===== src/rtl/stage_sequencer.sv =====
// Multi-cycle fetch/decode/execute/memory/writeback sequencer for the RISC-V datapath.
// Build option STAGE_SEQUENCER_PERF_CNT_EN adds retired-instruction and active-cycle counters.
//
// state  | meaning
// IDLE   | halted, waiting for run
// FETCH  | instruction request pending, latch IR on imem_ready
// DECODE | control_unit decode settles
// EXEC   | ALU result / branch resolve, ends non-memory non-writeback instructions
// MEM    | data request pending until dmem_ready
// WB     | register file write and PC update
// TRAP   | memory wait timeout, held until reset
module stage_sequencer #(
    parameter int MEM_TIMEOUT = 15,
    parameter int TMR_W       = 4
) (
    input  logic        clk,
    input  logic        rst,
    input  logic        run,
    input  logic        reg_write,
    input  logic        mem_to_reg,
    input  logic        mem_write,
    input  logic        b_beq,
    input  logic        b_jal,
    input  logic        b_jalr,
    input  logic        alu_zero,
    output logic        imem_req,
    input  logic        imem_ready,
    output logic        dmem_req,
    output logic        dmem_we,
    input  logic        dmem_ready,
    output logic        ir_we,
    output logic        rf_we,
    output logic        pc_we,
    output logic [1:0]  pc_sel,
    output logic        instr_done,
    output logic [2:0]  state,
    output logic        fault,
    output logic [31:0] retired_cnt,
    output logic [31:0] cycle_cnt
);

    typedef enum logic [2:0] {
        S_IDLE   = 3'd0,
        S_FETCH  = 3'd1,
        S_DECODE = 3'd2,
        S_EXEC   = 3'd3,
        S_MEM    = 3'd4,
        S_WB     = 3'd5,
        S_TRAP   = 3'd6
    } state_t;

    state_t           state_q, state_d;
    logic [TMR_W-1:0] wait_q, wait_d;
    logic             fault_q;
    logic             timeout;
    state_t           end_state;

    assign timeout   = (MEM_TIMEOUT != 0) && (wait_q == TMR_W'(MEM_TIMEOUT));
    assign end_state = run ? S_FETCH : S_IDLE;

    always_comb begin
        state_d  = state_q;
        wait_d   = wait_q;
        imem_req = 1'b0;
        dmem_req = 1'b0;
        dmem_we  = 1'b0;
        ir_we    = 1'b0;
        rf_we    = 1'b0;
        pc_we    = 1'b0;
        case (state_q)
            S_IDLE: begin
                if (run) state_d = S_FETCH;
            end
            S_FETCH: begin
                imem_req = 1'b1;
                if (imem_ready) begin
                    ir_we   = 1'b1;
                    state_d = S_DECODE;
                end else if (timeout) begin
                    state_d = S_TRAP;
                end else if (wait_q != '1) begin
                    wait_d = wait_q + 1'b1;
                end
            end
            S_DECODE: state_d = S_EXEC;
            S_EXEC: begin
                if (mem_to_reg || mem_write) begin
                    state_d = S_MEM;
                end else if (reg_write) begin
                    state_d = S_WB;
                end else begin
                    pc_we   = 1'b1;
                    state_d = end_state;
                end
            end
            S_MEM: begin
                dmem_req = 1'b1;
                dmem_we  = mem_write;
                if (dmem_ready) begin
                    if (mem_write) begin
                        pc_we   = 1'b1;
                        state_d = end_state;
                    end else begin
                        state_d = S_WB;
                    end
                end else if (timeout) begin
                    state_d = S_TRAP;
                end else if (wait_q != '1) begin
                    wait_d = wait_q + 1'b1;
                end
            end
            S_WB: begin
                rf_we   = reg_write;
                pc_we   = 1'b1;
                state_d = end_state;
            end
            S_TRAP:  state_d = S_TRAP;
            default: state_d = S_IDLE;
        endcase
        // Every fresh request starts its wait budget from zero.
        if ((state_d == S_FETCH || state_d == S_MEM) && state_d != state_q) wait_d = '0;
    end

    always_comb begin
        pc_sel = 2'b00;
        if (pc_we) begin
            if (b_jalr)                pc_sel = 2'b11;
            else if (b_jal)            pc_sel = 2'b10;
            else if (b_beq && alu_zero) pc_sel = 2'b01;
        end
    end

    always_ff @(posedge clk) begin
        if (rst) begin
            state_q <= S_IDLE;
            wait_q  <= '0;
            fault_q <= 1'b0;
        end else begin
            state_q <= state_d;
            wait_q  <= wait_d;
            if (state_d == S_TRAP) fault_q <= 1'b1;
        end
    end

    assign state      = state_q;
    assign fault      = fault_q;
    assign instr_done = pc_we;

`ifdef STAGE_SEQUENCER_PERF_CNT_EN
    logic [31:0] retired_q, cycle_q;

    always_ff @(posedge clk) begin
        if (rst) begin
            retired_q <= '0;
            cycle_q   <= '0;
        end else begin
            if (pc_we) retired_q <= retired_q + 32'd1;
            if (state_q != S_IDLE && state_q != S_TRAP) cycle_q <= cycle_q + 32'd1;
        end
    end

    assign retired_cnt = retired_q;
    assign cycle_cnt   = cycle_q;
`else
    assign retired_cnt = '0;
    assign cycle_cnt   = '0;
`endif

endmodule

===== config.mk =====
export PLATFORM = ihp-sg13g2
export DESIGN_NAME = stage_sequencer
export DESIGN_NICKNAME = d
export VERILOG_FILES = /design/src/rtl/stage_sequencer.sv
export SDC_FILE = /design/constraint.sdc
export NUM_CORES = 1
export LEC_CHECK = 0
export ABC_AREA = 1
export BUFFER_PORTS_ARGS = -buffer_cell sg13g2_buf_2
export CORE_UTILIZATION = 41
export CTS_CLUSTER_DIAMETER = 100
export CTS_CLUSTER_SIZE = 4
export DETAILED_ROUTE_END_ITERATION = 6
export PLACE_DENSITY = 0.77
export SLEW_MARGIN = 0
export SYNTH_ARGS = -nofsm -noshare
export SYNTH_HDL_FRONTEND = slang
export SYNTH_SLANG_ARGS = --single-unit

===== constraint.sdc =====
create_clock -name clk -period 1.7 [get_ports clk]
set_clock_uncertainty 0.2 [all_clocks]
set_input_delay 0.17 -clock clk [delete_from_list [all_inputs] [get_ports clk]]
set_output_delay 0.17 -clock clk [all_outputs]
set_load 0.1 [all_outputs]

# Yosys cells after proc, flatten, opt, wreduce, memory -nomap -nowiden
# Index checks and enable logic that the tools add are counted.
[word_totals]
rom_bits = 0
latchBits = 0
memories = 0
wordCells = 55
ff_bits = 8
ramBits = 0
[classes]
n_eq_ne = 14
add_sub_neg = 1
mux = 29
n_shift = 0
multipliers = 0
n_lt_le_gt_ge = 0
n_bitwise = 0
div_mod_pow = 0
n_reduce_logical = 8
[ops]
columns = ["cell", "count"]
rows = [
  ["$mux W3", 7],
  ["$pmux W3 S7", 1],
  ["$mux W4", 4],
  ["$eq A3 B3 Y1 const B", 5],
  ["$mux W1", 12],
  ["$pmux W4 S2", 1],
  ["$eq A3 B1 Y1 const B", 2],
  ["$eq A3 B2 Y1 const B", 2],
  ["$mux W2", 3],
  ["$add A4 B1 Y4 const B", 1],
  ["$eq A4 B4 Y1 const B", 1],
  ["$ne A2 B2 Y1 const B", 2],
  ["$ne A4 B4 Y1 const B", 1],
  ["$logic_not A3 Y1", 1],
  ["$ne A3 B3 Y1", 1],
  ["$pmux W1 S3", 1],
  ["$reduce_and A3 Y1", 1],
  ["$logic_and A1 B1 Y1", 2],
  ["$logic_or A1 B1 Y1", 2],
  ["$reduce_bool A2 Y1", 1],
  ["$reduce_or A2 Y1", 1],
]

# Logic depth before layout (Yosys ltp)
# Gate-level depths: netlist (run 1).
[logic_depth]
ltp_word = 8
ltp_mapped = 12
ltp_nobuf = 12

# Least setup slack after synthesis (run 1)
# OpenSTA, ideal clock, no wires.
[synth_path]
path_type = "register to register"
start = "reg state_q[0] (netlist: state[0])"
end = "reg wait_q[2]"
t_arrival_ps = 2245
required_time_ps = 1371
synth_period_minus_slack_ps = 2574
path_slack_ps = -874
path_stages_with_launch = 10
path_cell_list = "dfrbpq_1 nand2_2 nor2_2 inv_1 nor2_1 inv_2 nand3_1 nor2_2 xnor2_1 nor3_1"
[synth_via]
elab_chain_cells = 7
elab_cells_between_ends = 23
classes_between = "11 x eq/ne; 6 x mux; 6 x reduce/logical"
[synth_rtl]
columns = ["item", "line", "text"]
rows = [
  ["start, declared", "52", "state_t state_q, state_d;"],
  ["start signal, assigned", "139", "state_q <= state_d;"],
  ["$mux W3", "79, 106", ""],
  ["$mux W3, on equally long branches", "99, 76", ""],
  ["$pmux W3 S7", "70", "case (state_q)"],
  ["$eq A3 B1 Y1 or $eq A3 B3 Y1 (tied branches)", "121", "if ((state_d == S_FETCH || state_d == S_MEM) && state_d != state_q) wait_d = '0;"],
  ["$logic_or A1 B1 Y1", "121", ""],
  ["$logic_and A1 B1 Y1", "121", ""],
  ["$reduce_or A2 Y1 (no source line)", "n/a", ""],
  ["end signal, assigned", "140", "wait_q <= wait_d;"],
  ["end, declared", "53", "logic [TMR_W-1:0] wait_q, wait_d;"],
]
# Parallel ways exist; a longest one is shown, timed or not.
# A chain may end at the register's enable or synchronous reset.

# Worst setup path in the final report (run 1)
[layout_path]
start = "reg state_q[0] (netlist: state[0])"
end = "out pc_sel[0]"
[layout_via]
elab_chain_cells = 3
elab_cells_between_ends = 5
classes_between = "3 x eq/ne; 2 x mux"
[layout_rtl]
columns = ["item", "line", "text"]
rows = [
  ["$eq A3 B3 Y1 or $eq A3 B2 Y1 (tied branches)", "70", ""],
  ["$pmux W1 S3 (*)", "70", ""],
  ["$mux W2 (*)", "126", "if (pc_we) begin"],
  ["end, declared", "34", "output logic [1:0] pc_sel,"],
]
# Mark *: on every way between the ends. The rest lies on a longest branch, timed or not.

==> key figures, run 1 <==
Status
  – Run status: finished, final reports clean

Routing
  – Final ANT Viol Nets: 0
  – Drt wl/cell: 18.2 microns
  – First drt pass iteration count: 3
  – Count of vias placed by the detailed router: 784
  – Iter 0 DRT Violations: 72
  – Wire length reported by the detailed router: 3.69 mm
  – Ratio of routed vias to standard cells: 3.86
  – Number of DRC violations after detailed routing: 0

Placed design
  – GPL Wtd Cong: 0.555
  – Worst slack at placement: 0.312 ns
  – DPL Wire Length: 3.40 mm
  – Placed cell count: 198
  – Number of buffers inserted by port buffering: 24

Synthesis
  – Dominant cell type by area after synthesis: sg13g2_buf_1
  – Mean instance size in the synthesized netlist: 9.87 sq um
  – Number of distinct library cells after synthesis: 23
  – Leading cell types by total area after synthesis: sg13g2_buf_1 28%, sg13g2_dfrbpq_1 24%, sg13g2_inv_1 6.5%, sg13g2_nand2_1 6.1%, sg13g2_nand2_2 3.9%
  – Share of the yosys chip area belonging to registers: 23.5%
  – Post-synthesis instance total: 169
  – Seq cells post-synth: 8
  – Yosys Warn Count: 1
  – Area share of the leading cell type in the synthesized netlist: 28.3%
  – Summed instance area of the synthesized netlist: 0.00167 sq mm

Timing
  – Final count of pins violating max slew: 0
  – Setup-violating endpoint count in the final report: 0
  – Worst slew slack as a fraction of its limit: 91.3%
  – Final worst path period need: 1.46 ns
  – Unrepaired setup endpoints after global routing: no
  – Maximum clock rate: 684 MHz
  – Slew of the pin with the lowest slew margin: 0.219 ns
  – Final-report hold violation count: 0
  – Final clock period utilization by the worst path: 86.0%
  – Worst Setup Slack, final: 0.238 ns
  – Pins over their fanout limit: 0

Critical path
  – Worst Path Required: 1.33 ns
  – CP Class: reg -> out
  – Arrival time of the worst setup path: 1.09 ns
  – Peak fanout along the critical path: 6
  – Critical path endpoint category: output pin
  – Critical path startpoint category: flip-flop

Pwr
  – Leakage dissipation: 118 nW
  – Sw Pwr: 0.000394 W
  – Post-layout power: 0.000731 W
  – Clk pwr share: 11.1%
  – Part of the total power dissipated in sequential elements: 36.9%
  – Pint: 0.000337 W
  – Switching Fraction: 53.9%
  – Logic pwr share: 52.1%
  – Peak supply drop: 0.00259 V
  – PD cells: 365 mW/mm^2

Floorplanning
  – Core Footprint: 0.00383 sq mm
  – Width of the die: 98.8 microns
  – Starting density of the core: 43.5%
  – Vertical die dimension: 98.8 microns
  – Die Area: 0.00976 sq mm
  – Number of core rows: 16
  – Number of top-level pins: 89
  – Tap cells: 0

Clock network
  – Number of levels in the clock H-tree: 1
  – Clock transition at the register clock pins on the worst setup and hold paths after CTS: 0.05 ns
  – Clk buf depth: 2
  – Clock root cell: sg13g2_buf_2
  – Number of setup buffers added after CTS: 0
  – TritonCTS clock tree: built
  – Clock network latency to the later pin of the worst-skew pair: 0.15 ns
  – Number of buffers inserted during clock tree synthesis: 3
  – Hold Buf Count CTS: 1
  – Sinks on the clock net: 8
  – Resized cells post-CTS: 0

Global route
  – Via count of the first global-routing pass: 849
  – Number of antenna violations at the first check in global routing: 0
  – Global-route wire length before repair: 5.41 mm
  – Final global-route overflow total: 0
  – Pin count of the biggest net entering global routing: 9
  – Total global routing track utilization: 5.19%

Layout
  – FILL cells: 249
  – Fraction of layout instances using a drive strength above 1: 26.1%
  – # diodes: 0
  – Core occupancy in the finished layout: 52.2%
  – Leading cell type in the layout, fill and taps excluded: sg13g2_tielo
  – Count of nets after finishing: 216
  – Non-Filler Instances: 203
  – Commonest cells after routing, fill and taps aside: 64 x sg13g2_tielo, 27 x sg13g2_buf_2, 19 x sg13g2_inv_1
  – Area Growth Syn to Fin: 20.0%

Worst hold path
  – Classification of the worst-slack hold path: reg -> reg

Run
  – Max Cap Viol: 0
[kinds of logic (layout without fill, tap and decap cells)]
family	count (synthesis)	after routing	synth area share, %
buf+inv	89	53	37.2
simple gates	57	57	30.6
compound gates	11	11	6.09
flops	8	8	23.5
other cells	2	72	0.871
xor+xnor	2	2	1.74
[power by group through the flow]
stage | logic, W | clock network [W] | registers [W]
after CTS | 0.000374 | 0.0000828 | 0.000270
after detailed placement | 0.000372 | 0 | 0.000273
after global routing | 0.000397 | 0.0000908 | 0.000270
after global placement | 0.000372 | 0 | 0.000273
after floorplan | 0.000363 | 0 | 0.000285
final | 0.000380 | 0.0000808 | 0.000270
[worst max-delay path, cell delays in order (launching register included)]
cell and delay [ns]:
sg13g2_dfrbpq_2 0.24, sg13g2_inv_4 0.04, sg13g2_nor3_1 0.15, sg13g2_nand2b_1 0.09
sg13g2_nand3_1 0.07, sg13g2_inv_1 0.07, sg13g2_a21oi_2 0.06, sg13g2_buf_2 0.22
[Yosys cell counts (all sizes together)]
master,count
dfrbpq,8
a22oi,1
nand3b,1
nand3,7
nor2,14
and2,1
o21ai,4
tielo,1
a21oi,6
nor2b,6
nor3,6
xnor2,2
buf,65
tiehi,1
nand2b,2
inv,24
nand2,20
[path summary, 6_finish.rpt]
check	slack (ns)	start	cells past startpoint	to
setup / recovery	0.24	state[0]$_SDFF_PP0_	7	pc_sel[0]
hold / removal	0.10	fault$_SDFFE_PP0P_	2	fault$_SDFFE_PP0P_
setup reg to reg	0.26	state[2]$_SDFF_PP0_	8	wait_q[1]$_SDFFE_PP0P_
hold reg to reg	0.10	fault$_SDFFE_PP0P_	2	fault$_SDFFE_PP0P_
[metal layers]
layer	wire, microns	up-vias	GRT usage (%)
Metal5	0	-	0
Metal4	12	0	0
Metal3	1970	4	9.28
Metal2	1700	333	11.7
Metal1	-	447	-
[final cells by class]
cell class	instances	area (sq um)	area share, %
Multi-Input combinational cell	70	662	33.1
Tie cell	72	523	26.1
Sequential cell	8	397	19.9
Timing Repair Buffer	25	234	11.7
Inverter	24	151	7.52
Clock buffer	4	34.5	1.72
[state kept, by name, indices dropped and copies added (netlist names)]
| register | cells |
|---|---|
| fault | 1 |
| wait_q | 4 |
| state | 3 |
[through the flow]
stage / hold WS, ns / cell area, sq um / TNS (ns)
2_1_floorplan: 0.0258 / 2210 / -2.43
3_3_place_gp: 0.0924 / 1950 / 0
3_5_place_dp: 0.0971 / 1950 / 0
4_1_cts: 0.111 / 2000 / 0
5_1_grt: 0.135 / 2000 / 0
6_report: 0.103 / 2000 / 0
No activity file was read; power rests on OpenSTA's default activity.
==> run 2, diff against run 1 <==
--- a/config.mk
+++ b/config.mk
@@ -12,6 +12,7 @@
 export CTS_CLUSTER_SIZE = 4
 export DETAILED_ROUTE_END_ITERATION = 6
 export PLACE_DENSITY = 0.77
+export RECOVER_POWER = 25
 export SLEW_MARGIN = 0
 export SYNTH_ARGS = -nofsm -noshare
 export SYNTH_HDL_FRONTEND = slang
==> run 2 against run 1 <==
Register-to-register slack about the same. Critical endpoint unchanged. Critical path depth unchanged. Combinational power about the same. First-iteration DRC count down 24%.
==> key figures, run 2 (same netlist as run 1, synthesis figures left out) <==
Clock network
  – Clock network latency to the later pin of the worst-skew pair: 0.15 ns (about the same)
  – TritonCTS clock tree: built
  – Sinks on the clock net: 8 (unchanged)
  – Resized cells post-CTS: 0 (unchanged)
  – Clk buf depth: 2 (unchanged)
  – Clock root cell: sg13g2_buf_2
  – Clock transition at the register clock pins on the worst setup and hold paths after CTS: 0.05 ns (about the same)
  – Number of levels in the clock H-tree: 1 (unchanged)
  – Number of buffers inserted during clock tree synthesis: 3 (unchanged)

Global route
  – Total global routing track utilization: 5.19% (unchanged)
  – Metal3 routing resource usage after global routing: 9.28% (unchanged)
  – Number of antenna violations at the first check in global routing: 0 (unchanged)
  – Via count of the first global-routing pass: 849 (unchanged)
  – Pin count of the biggest net entering global routing: 9 (unchanged)
  – Global-route wire length before repair: 5.41 mm (unchanged)
  – GR peak layer: Metal2
  – Final global-route overflow total: 0 (unchanged)
  – Metal4 global-route usage: 0% (unchanged)
  – Grt Metal2 use: 11.7% (unchanged)

Critical path
  – Max stage delay on crit path: 0.27 ns (+0.03 ns)
  – RR Endpoint: wait_q[1]$_SDFFE_PP0P_
  – Launching element of the worst setup path: state[0]$_SDFF_PP0_
  – Series of cell instances along the critical path: inv_4 -> nor3_1 -> nand2b_1 -> nand3_1 -> inv_1 -> a21oi_2 -> buf_2
  – Critical path startpoint category: flip-flop
  – Worst Path Required: 1.33 ns (about the same)
  – CP Class: reg -> out
  – Register-to-Register Path Depth: 7 (-1)
  – Beginning of the worst register-to-register path: state[0]$_SDFF_PP0_
  – Critical path endpoint category: output pin
  – Reg-to-reg slack, setup: 0.27 ns (about the same)
  – Peak fanout along the critical path: 6 (unchanged)
  – Cell with the biggest individual delay on the critical path: sg13g2_dfrbpq_1
  – Arrival time of the worst setup path: 1.14 ns (+0.05 ns)

Routing
  – Ratio of routed vias to standard cells: 3.93 (+1.7%)
  – First drt pass iteration count: 2 (-1)
  – Drt wl/cell: 18.1 microns (-0.33%)
  – Wire length reported by the detailed router: 3.67 mm (-0.33%)
  – Iter 0 DRT Violations: 55 (-24%)
  – Number of DRC violations after detailed routing: 0 (unchanged)
  – Final ANT Viol Nets: 0 (unchanged)
  – Count of vias placed by the detailed router: 797 (+1.7%)

Placed design
  – DPL Wire Length: 3.40 mm (unchanged)
  – GPL Wtd Cong: 0.555 (unchanged)
  – Number of buffers inserted by port buffering: 24 (unchanged)
  – Placed cell count: 198 (unchanged)

Worst hold path
  – Worst hold stages: 2 (unchanged)
  – Classification of the worst-slack hold path: reg -> reg
  – Min-Delay Endpoint: fault$_SDFFE_PP0P_
  – Worst hold path startpoint: fault$_SDFFE_PP0P_

Layout
  – Top register by number of flip-flops: wait_q
  – Non-Filler Instances: 203 (unchanged)
  – FILL cells: 251 (+0.80%)
  – Area Growth Syn to Fin: 19.5%
  – Count of nets after finishing: 216 (unchanged)
  – Leading cell type in the layout, fill and taps excluded: sg13g2_tielo
  – Commonest cells after routing, fill and taps aside: 64 x sg13g2_tielo, 23 x sg13g2_buf_2, 19 x sg13g2_inv_1
  – Fraction of layout instances using a drive strength above 1: 23.6% (-2.5 points)
  – # diodes: 0 (unchanged)
  – Flip-flop count of the largest register, all copies and words added: 4 (unchanged)

Floorplanning
  – Die Area: 0.00976 sq mm (unchanged)
  – Number of top-level pins: 89 (unchanged)
  – Core Footprint: 0.00383 sq mm (unchanged)
  – Starting density of the core: 43.5% (unchanged)
  – Number of core rows: 16 (unchanged)
  – Tap cells: 0 (unchanged)
  – Vertical die dimension: 98.8 microns (unchanged)
  – Width of the die: 98.8 microns (unchanged)

Pwr
  – Leakage dissipation: 118 nW (about the same)
  – Clk pwr share: 11.1% (about the same)
  – Pint: 0.000335 W (-0.44%)
  – Part of the total power dissipated in sequential elements: 36.9% (about the same)
  – Sw Pwr: 0.000394 W (about the same)
  – Switching Fraction: 54.0% (+0.10 points)
  – Peak supply drop: 0.00259 V (about the same)
  – PD cells: 366 mW/mm^2 (+0.24%)
  – Logic pwr share: 52.1% (about the same)

Timing
  – Final worst path period need: 1.51 ns (+0.0479 ns)
  – Setup-violating endpoint count in the final report: 0 (unchanged)
  – Worst slew slack as a fraction of its limit: 82.7% (-8.6 points)
  – Final-report hold violation count: 0 (unchanged)
  – Unrepaired setup endpoints after global routing: no
  – Final clock period utilization by the worst path: 88.8% (+2.8 points)
  – Sum of negative setup slack: 0 ns (unchanged)
  – Slew of the pin with the lowest slew margin: 0.434 ns (+0.215 ns)
  – Pins over their fanout limit: 0 (unchanged)
  – Final count of pins violating max slew: 0 (unchanged)
  – Maximum clock rate: 662 MHz (-3.2%)

Run
  – Max Cap Viol: 0 (unchanged)

Status
  – Run status: finished, final reports clean
-- run 2: what timing repair did --
item,4_1_cts,5_1_grt
setup buffers,0,0
hold endpoints to repair,1,0
hold buffers,1,0
-- run 2: layer usage --
| layer | routed length (microns) | vias up |
|---|---|---|
| Metal4 | 22 | 0 |
| Metal3 | 1960 | 7 |
| Metal2 | 1690 | 342 |
| Metal1 | - | 448 |
| Metal5 | 0 | - |
-- run 2: worst max-delay path by stage --
stage | to | slack, ns | cells past startpoint
3_3_place_gp | wait_q[2]$_SDFFE_PP0P_ | 0.30 | 8
3_5_place_dp | wait_q[2]$_SDFFE_PP0P_ | 0.31 | 8
5_1_grt | pc_sel[0] | 0.07 | 7
4_1_cts | pc_sel[0] | 0.23 | 7
6_report | pc_sel[0] | 0.19 | 7
2_1_floorplan | pc_sel[0] | -0.32 | 7
-- run 2: worst max-delay path: cells and delay by family, from the launching register on --
| kind | cells | cell delay (ns) |
|---|---|---|
| buf+inv | 3 | 0.34 |
| compound gates | 1 | 0.06 |
| flops | 1 | 0.27 |
| simple gates | 3 | 0.32 |
-- run 2: layout make-up --
type | instances | area (sq um) | share of cell area (%)
sequential | 8 | 396 | 19.9
tie | 72 | 523 | 26.2
clock buffer | 4 | 34.5 | 1.73
timing repair buffer | 25 | 227 | 11.4
multi-input combinational | 70 | 662 | 33.2
inverter | 24 | 151 | 7.56
-- run 2: through the flow --
stage	total power (W)	area, sq um	util, %	hold WS (ns)	setup WS, ns
final	0.000729	1990	52.0	0.102	0.190
after global routing	0.000756	1990	52.0	0.134	0.0691
after CTS	0.000726	2000	52.2	0.111	0.225
after detailed placement	0.000645	1950	50.9	0.0971	0.312
after global placement	0.000645	1950	50.9	0.0924	0.301
after floorplan	0.000648	2210	-	0.0258	-0.320
-- run 2: power groups by stage --
stage | logic (W) | clock network, W | registers [W]
after floorplan | 0.000363 | 0 | 0.000285
after global placement | 0.000372 | 0 | 0.000273
after detailed placement | 0.000372 | 0 | 0.000273
after CTS | 0.000374 | 0.0000828 | 0.000270
after global routing | 0.000396 | 0.0000908 | 0.000269
final | 0.000380 | 0.0000808 | 0.000269
==> run 3, diff against run 2 <==
--- a/config.mk
+++ b/config.mk
@@ -11,7 +11,7 @@
 export CTS_CLUSTER_DIAMETER = 100
 export CTS_CLUSTER_SIZE = 4
 export DETAILED_ROUTE_END_ITERATION = 6
-export PLACE_DENSITY = 0.77
+export PLACE_DENSITY = 0.81
 export RECOVER_POWER = 25
 export SLEW_MARGIN = 0
 export SYNTH_ARGS = -nofsm -noshare
==> constraint.sdc (replaced) <==
create_clock -name clk -period 1.7 [get_ports clk]
set_clock_uncertainty 0.2 [all_clocks]
set_input_delay 0.17 -clock clk [delete_from_list [all_inputs] [get_ports clk]]
set_output_delay 0.17 -clock clk [all_outputs]
set_load 0.05 [all_outputs]
==> run 3 against run 2 <==
Largest cell class unchanged. Combinational power down 41%. First-iteration DRC count down 64%. Register-to-register slack about the same. Critical endpoint is now wait_q[2]$_SDFFE_PP0P_. Largest power group is now sequential cells. Cell area down 2.0%. Hold slack worse by 0.098 ns. Global-route usage about the same.
==> key figures, run 3 (same netlist as run 1, synthesis figures left out) <==
Status
  – Run status: finished, final reports clean

Layout
  – Non-Filler Instances: 202 (-0.49%)
  – # diodes: 0 (unchanged)
  – Area Growth Syn to Fin: 17.1%
  – Leading cell type in the layout, fill and taps excluded: sg13g2_tielo
  – FILL cells: 247 (-1.6%)
  – Commonest cells after routing, fill and taps aside: 64 x sg13g2_tielo, 22 x sg13g2_buf_2, 20 x sg13g2_inv_1
  – Count of nets after finishing: 215 (-0.46%)
  – Top register by number of flip-flops: wait_q
  – Fraction of layout instances using a drive strength above 1: 20.3% (-3.3 points)
  – Flip-flop count of the largest register, all copies and words added: 4 (unchanged)

Timing
  – Worst slew slack as a fraction of its limit: 90.7% (+8.0 points)
  – Setup-violating endpoint count in the final report: 0 (unchanged)
  – Final worst path period need: 1.43 ns (-0.0849 ns)
  – Maximum clock rate: 702 MHz (+6.0%)
  – Final count of pins violating max slew: 0 (unchanged)
  – Final hold slack: 0.00438 ns (-0.0977 ns)
  – Sum of negative setup slack: 0 ns (unchanged)
  – Final clock period utilization by the worst path: 83.8% (-5.0 points)
  – Pins over their fanout limit: 0 (unchanged)
  – Slew of the pin with the lowest slew margin: 0.233 ns (-0.201 ns)
  – Final-report hold violation count: 0 (unchanged)
  – Unrepaired setup endpoints after global routing: no

Pwr
  – Peak supply drop: 0.00200 V (-23%)
  – PD cells: 294 mW/mm^2 (-20%)
  – Post-layout power: 0.000574 W (-21%)
  – Part of the total power dissipated in sequential elements: 46.9% (+10 points)
  – Clk pwr share: 13.8% (+2.7 points)
  – Leakage dissipation: 121 nW (+2.2%)
  – Pint: 0.000333 W (-0.65%)
  – Logic pwr share: 39.3% (-13 points)
  – Switching Fraction: 42.0% (-12 points)
  – Sw Pwr: 0.000241 W (-39%)

Floorplanning
  – Core Footprint: 0.00383 sq mm (unchanged)
  – Number of top-level pins: 89 (unchanged)
  – Die Area: 0.00976 sq mm (unchanged)
  – Vertical die dimension: 98.8 microns (unchanged)
  – Number of core rows: 16 (unchanged)
  – Tap cells: 0 (unchanged)
  – Starting density of the core: 43.5% (unchanged)
  – Width of the die: 98.8 microns (unchanged)

Critical path
  – CP Class: reg -> reg
  – Series of cell instances along the critical path: inv_4 -> nor2_2 -> nand2_2 -> o21ai_1 -> nand3_1 -> nor2_2 -> xnor2_1 -> nor3_1
  – Critical path startpoint category: flip-flop
  – Worst Path Required: 1.52 ns (+0.19 ns)
  – Cell with the biggest individual delay on the critical path: sg13g2_dfrbpq_1
  – Critical path endpoint category: flip-flop
  – Arrival time of the worst setup path: 1.25 ns (+0.11 ns)
  – Worst path most repeated cell: sg13g2_nor2_2
  – Peak fanout along the critical path: 6 (unchanged)
  – Max stage delay on crit path: 0.27 ns (about the same)

Placed design
  – Number of buffers inserted by port buffering: 24 (unchanged)
  – DPL Wire Length: 3.41 mm (+0.33%)
  – GPL Wtd Cong: 0.528 (-4.7%)
  – Placed cell count: 198 (unchanged)

Run
  – Max Cap Viol: 0 (unchanged)

Global route
  – Final global-route overflow total: 0 (unchanged)
  – Via count of the first global-routing pass: 837 (-1.4%)
  – Number of antenna violations at the first check in global routing: 0 (unchanged)
  – Total global routing track utilization: 5.23% (+0.044 points)
  – Pin count of the biggest net entering global routing: 9 (unchanged)
  – Global-route wire length before repair: 5.51 mm (+1.9%)

Clock network
  – Clock root cell: sg13g2_buf_2
  – Clk buf depth: 2 (unchanged)
  – TritonCTS clock tree: built
  – Clock network latency to the later pin of the worst-skew pair: 0.15 ns (about the same)
  – Hold Buf Count CTS: 0 (-1)
  – Number of levels in the clock H-tree: 1 (unchanged)
  – Sinks on the clock net: 8 (unchanged)
  – Clock transition at the register clock pins on the worst setup and hold paths after CTS: 0.05 ns (about the same)
  – Number of buffers inserted during clock tree synthesis: 3 (unchanged)
  – Number of setup buffers added after CTS: 0 (unchanged)
  – Resized cells post-CTS: 0 (unchanged)

Routing
  – Wire length reported by the detailed router: 3.71 mm (+1.0%)
  – Ratio of routed vias to standard cells: 3.81 (-2.9%)
  – First drt pass iteration count: 4 (+2)
  – Iter 0 DRT Violations: 20 (-64%)
  – Count of vias placed by the detailed router: 770 (-3.4%)
  – Drt wl/cell: 18.4 microns (+1.5%)
  – Final ANT Viol Nets: 0 (unchanged)
  – Number of DRC violations after detailed routing: 0 (unchanged)

Worst hold path
  – Classification of the worst-slack hold path: in -> reg
==> run 3: changes by cell type in the layout (fill, tap and decap cells not counted), sizes merged <==
| cell | delta |
|---|---|
| dlygate4sd3 | -1 |
==> run 3: critical path, delay by kind of cell (launching register included) <==
kind                   cells  cell delay [ns]
flip-flops                 1             0.27
buffers and inverters      1             0.05
AO/OA/AOI/OAI              1             0.15
AND/OR/NAND/NOR            5             0.53
XOR/XNOR                   1             0.09
==> run 3: layout make-up <==
type,instances,area (sq um),share of cell area [%]
Clock buffer,4,34.5,1.77
Inverter,24,149,7.62
Multi-Input combinational cell,70,644,33.0
Sequential cell,8,394,20.2
Tie cell,72,523,26.8
Timing Repair Buffer,24,209,10.7
==> run 3: final timing paths <==
check	start	endpoint	slack [ns]	depth (start not counted)
setup / recovery	state[2]$_SDFF_PP0_	wait_q[2]$_SDFFE_PP0P_	0.27	8
hold / removal	rst	wait_q[1]$_SDFFE_PP0P_	0.004	2
setup reg to reg	state[2]$_SDFF_PP0_	wait_q[2]$_SDFFE_PP0P_	0.27	8
hold reg to reg	fault$_SDFFE_PP0P_	fault$_SDFFE_PP0P_	0.11	2
==> run 3: power groups by stage <==
stage	clock (W)	sequential, W	combinational, W
2_1_floorplan	0	0.000278	0.000218
3_3_place_gp	0	0.000272	0.000219
3_5_place_dp	0	0.000273	0.000220
4_1_cts	0.0000823	0.000269	0.000220
5_1_grt	0.0000902	0.000269	0.000243
6_report	0.0000794	0.000269	0.000226
==> run 3: metal layers <==
metal	part of all wire [%]	track usage, %	up-vias	wire length [microns]
Metal1	-	-	445	-
Metal2	51	12.7	323	1880
Metal3	49	8.70	2	1830
Metal4	0.19	0	0	7
Metal5	0	0	-	0
==> run 3: per-stage QoR <==
stage | worst slack [ns] | cell area, sq um | util (%)
after detailed placement | 0.277 | 1930 | 50.3
after floorplan | 0.0653 | 2180 | -
after global placement | 0.275 | 1930 | 50.3
final | 0.275 | 1950 | 50.9
after global routing | 0.0868 | 1950 | 50.9
after CTS | 0.251 | 1960 | 51.2
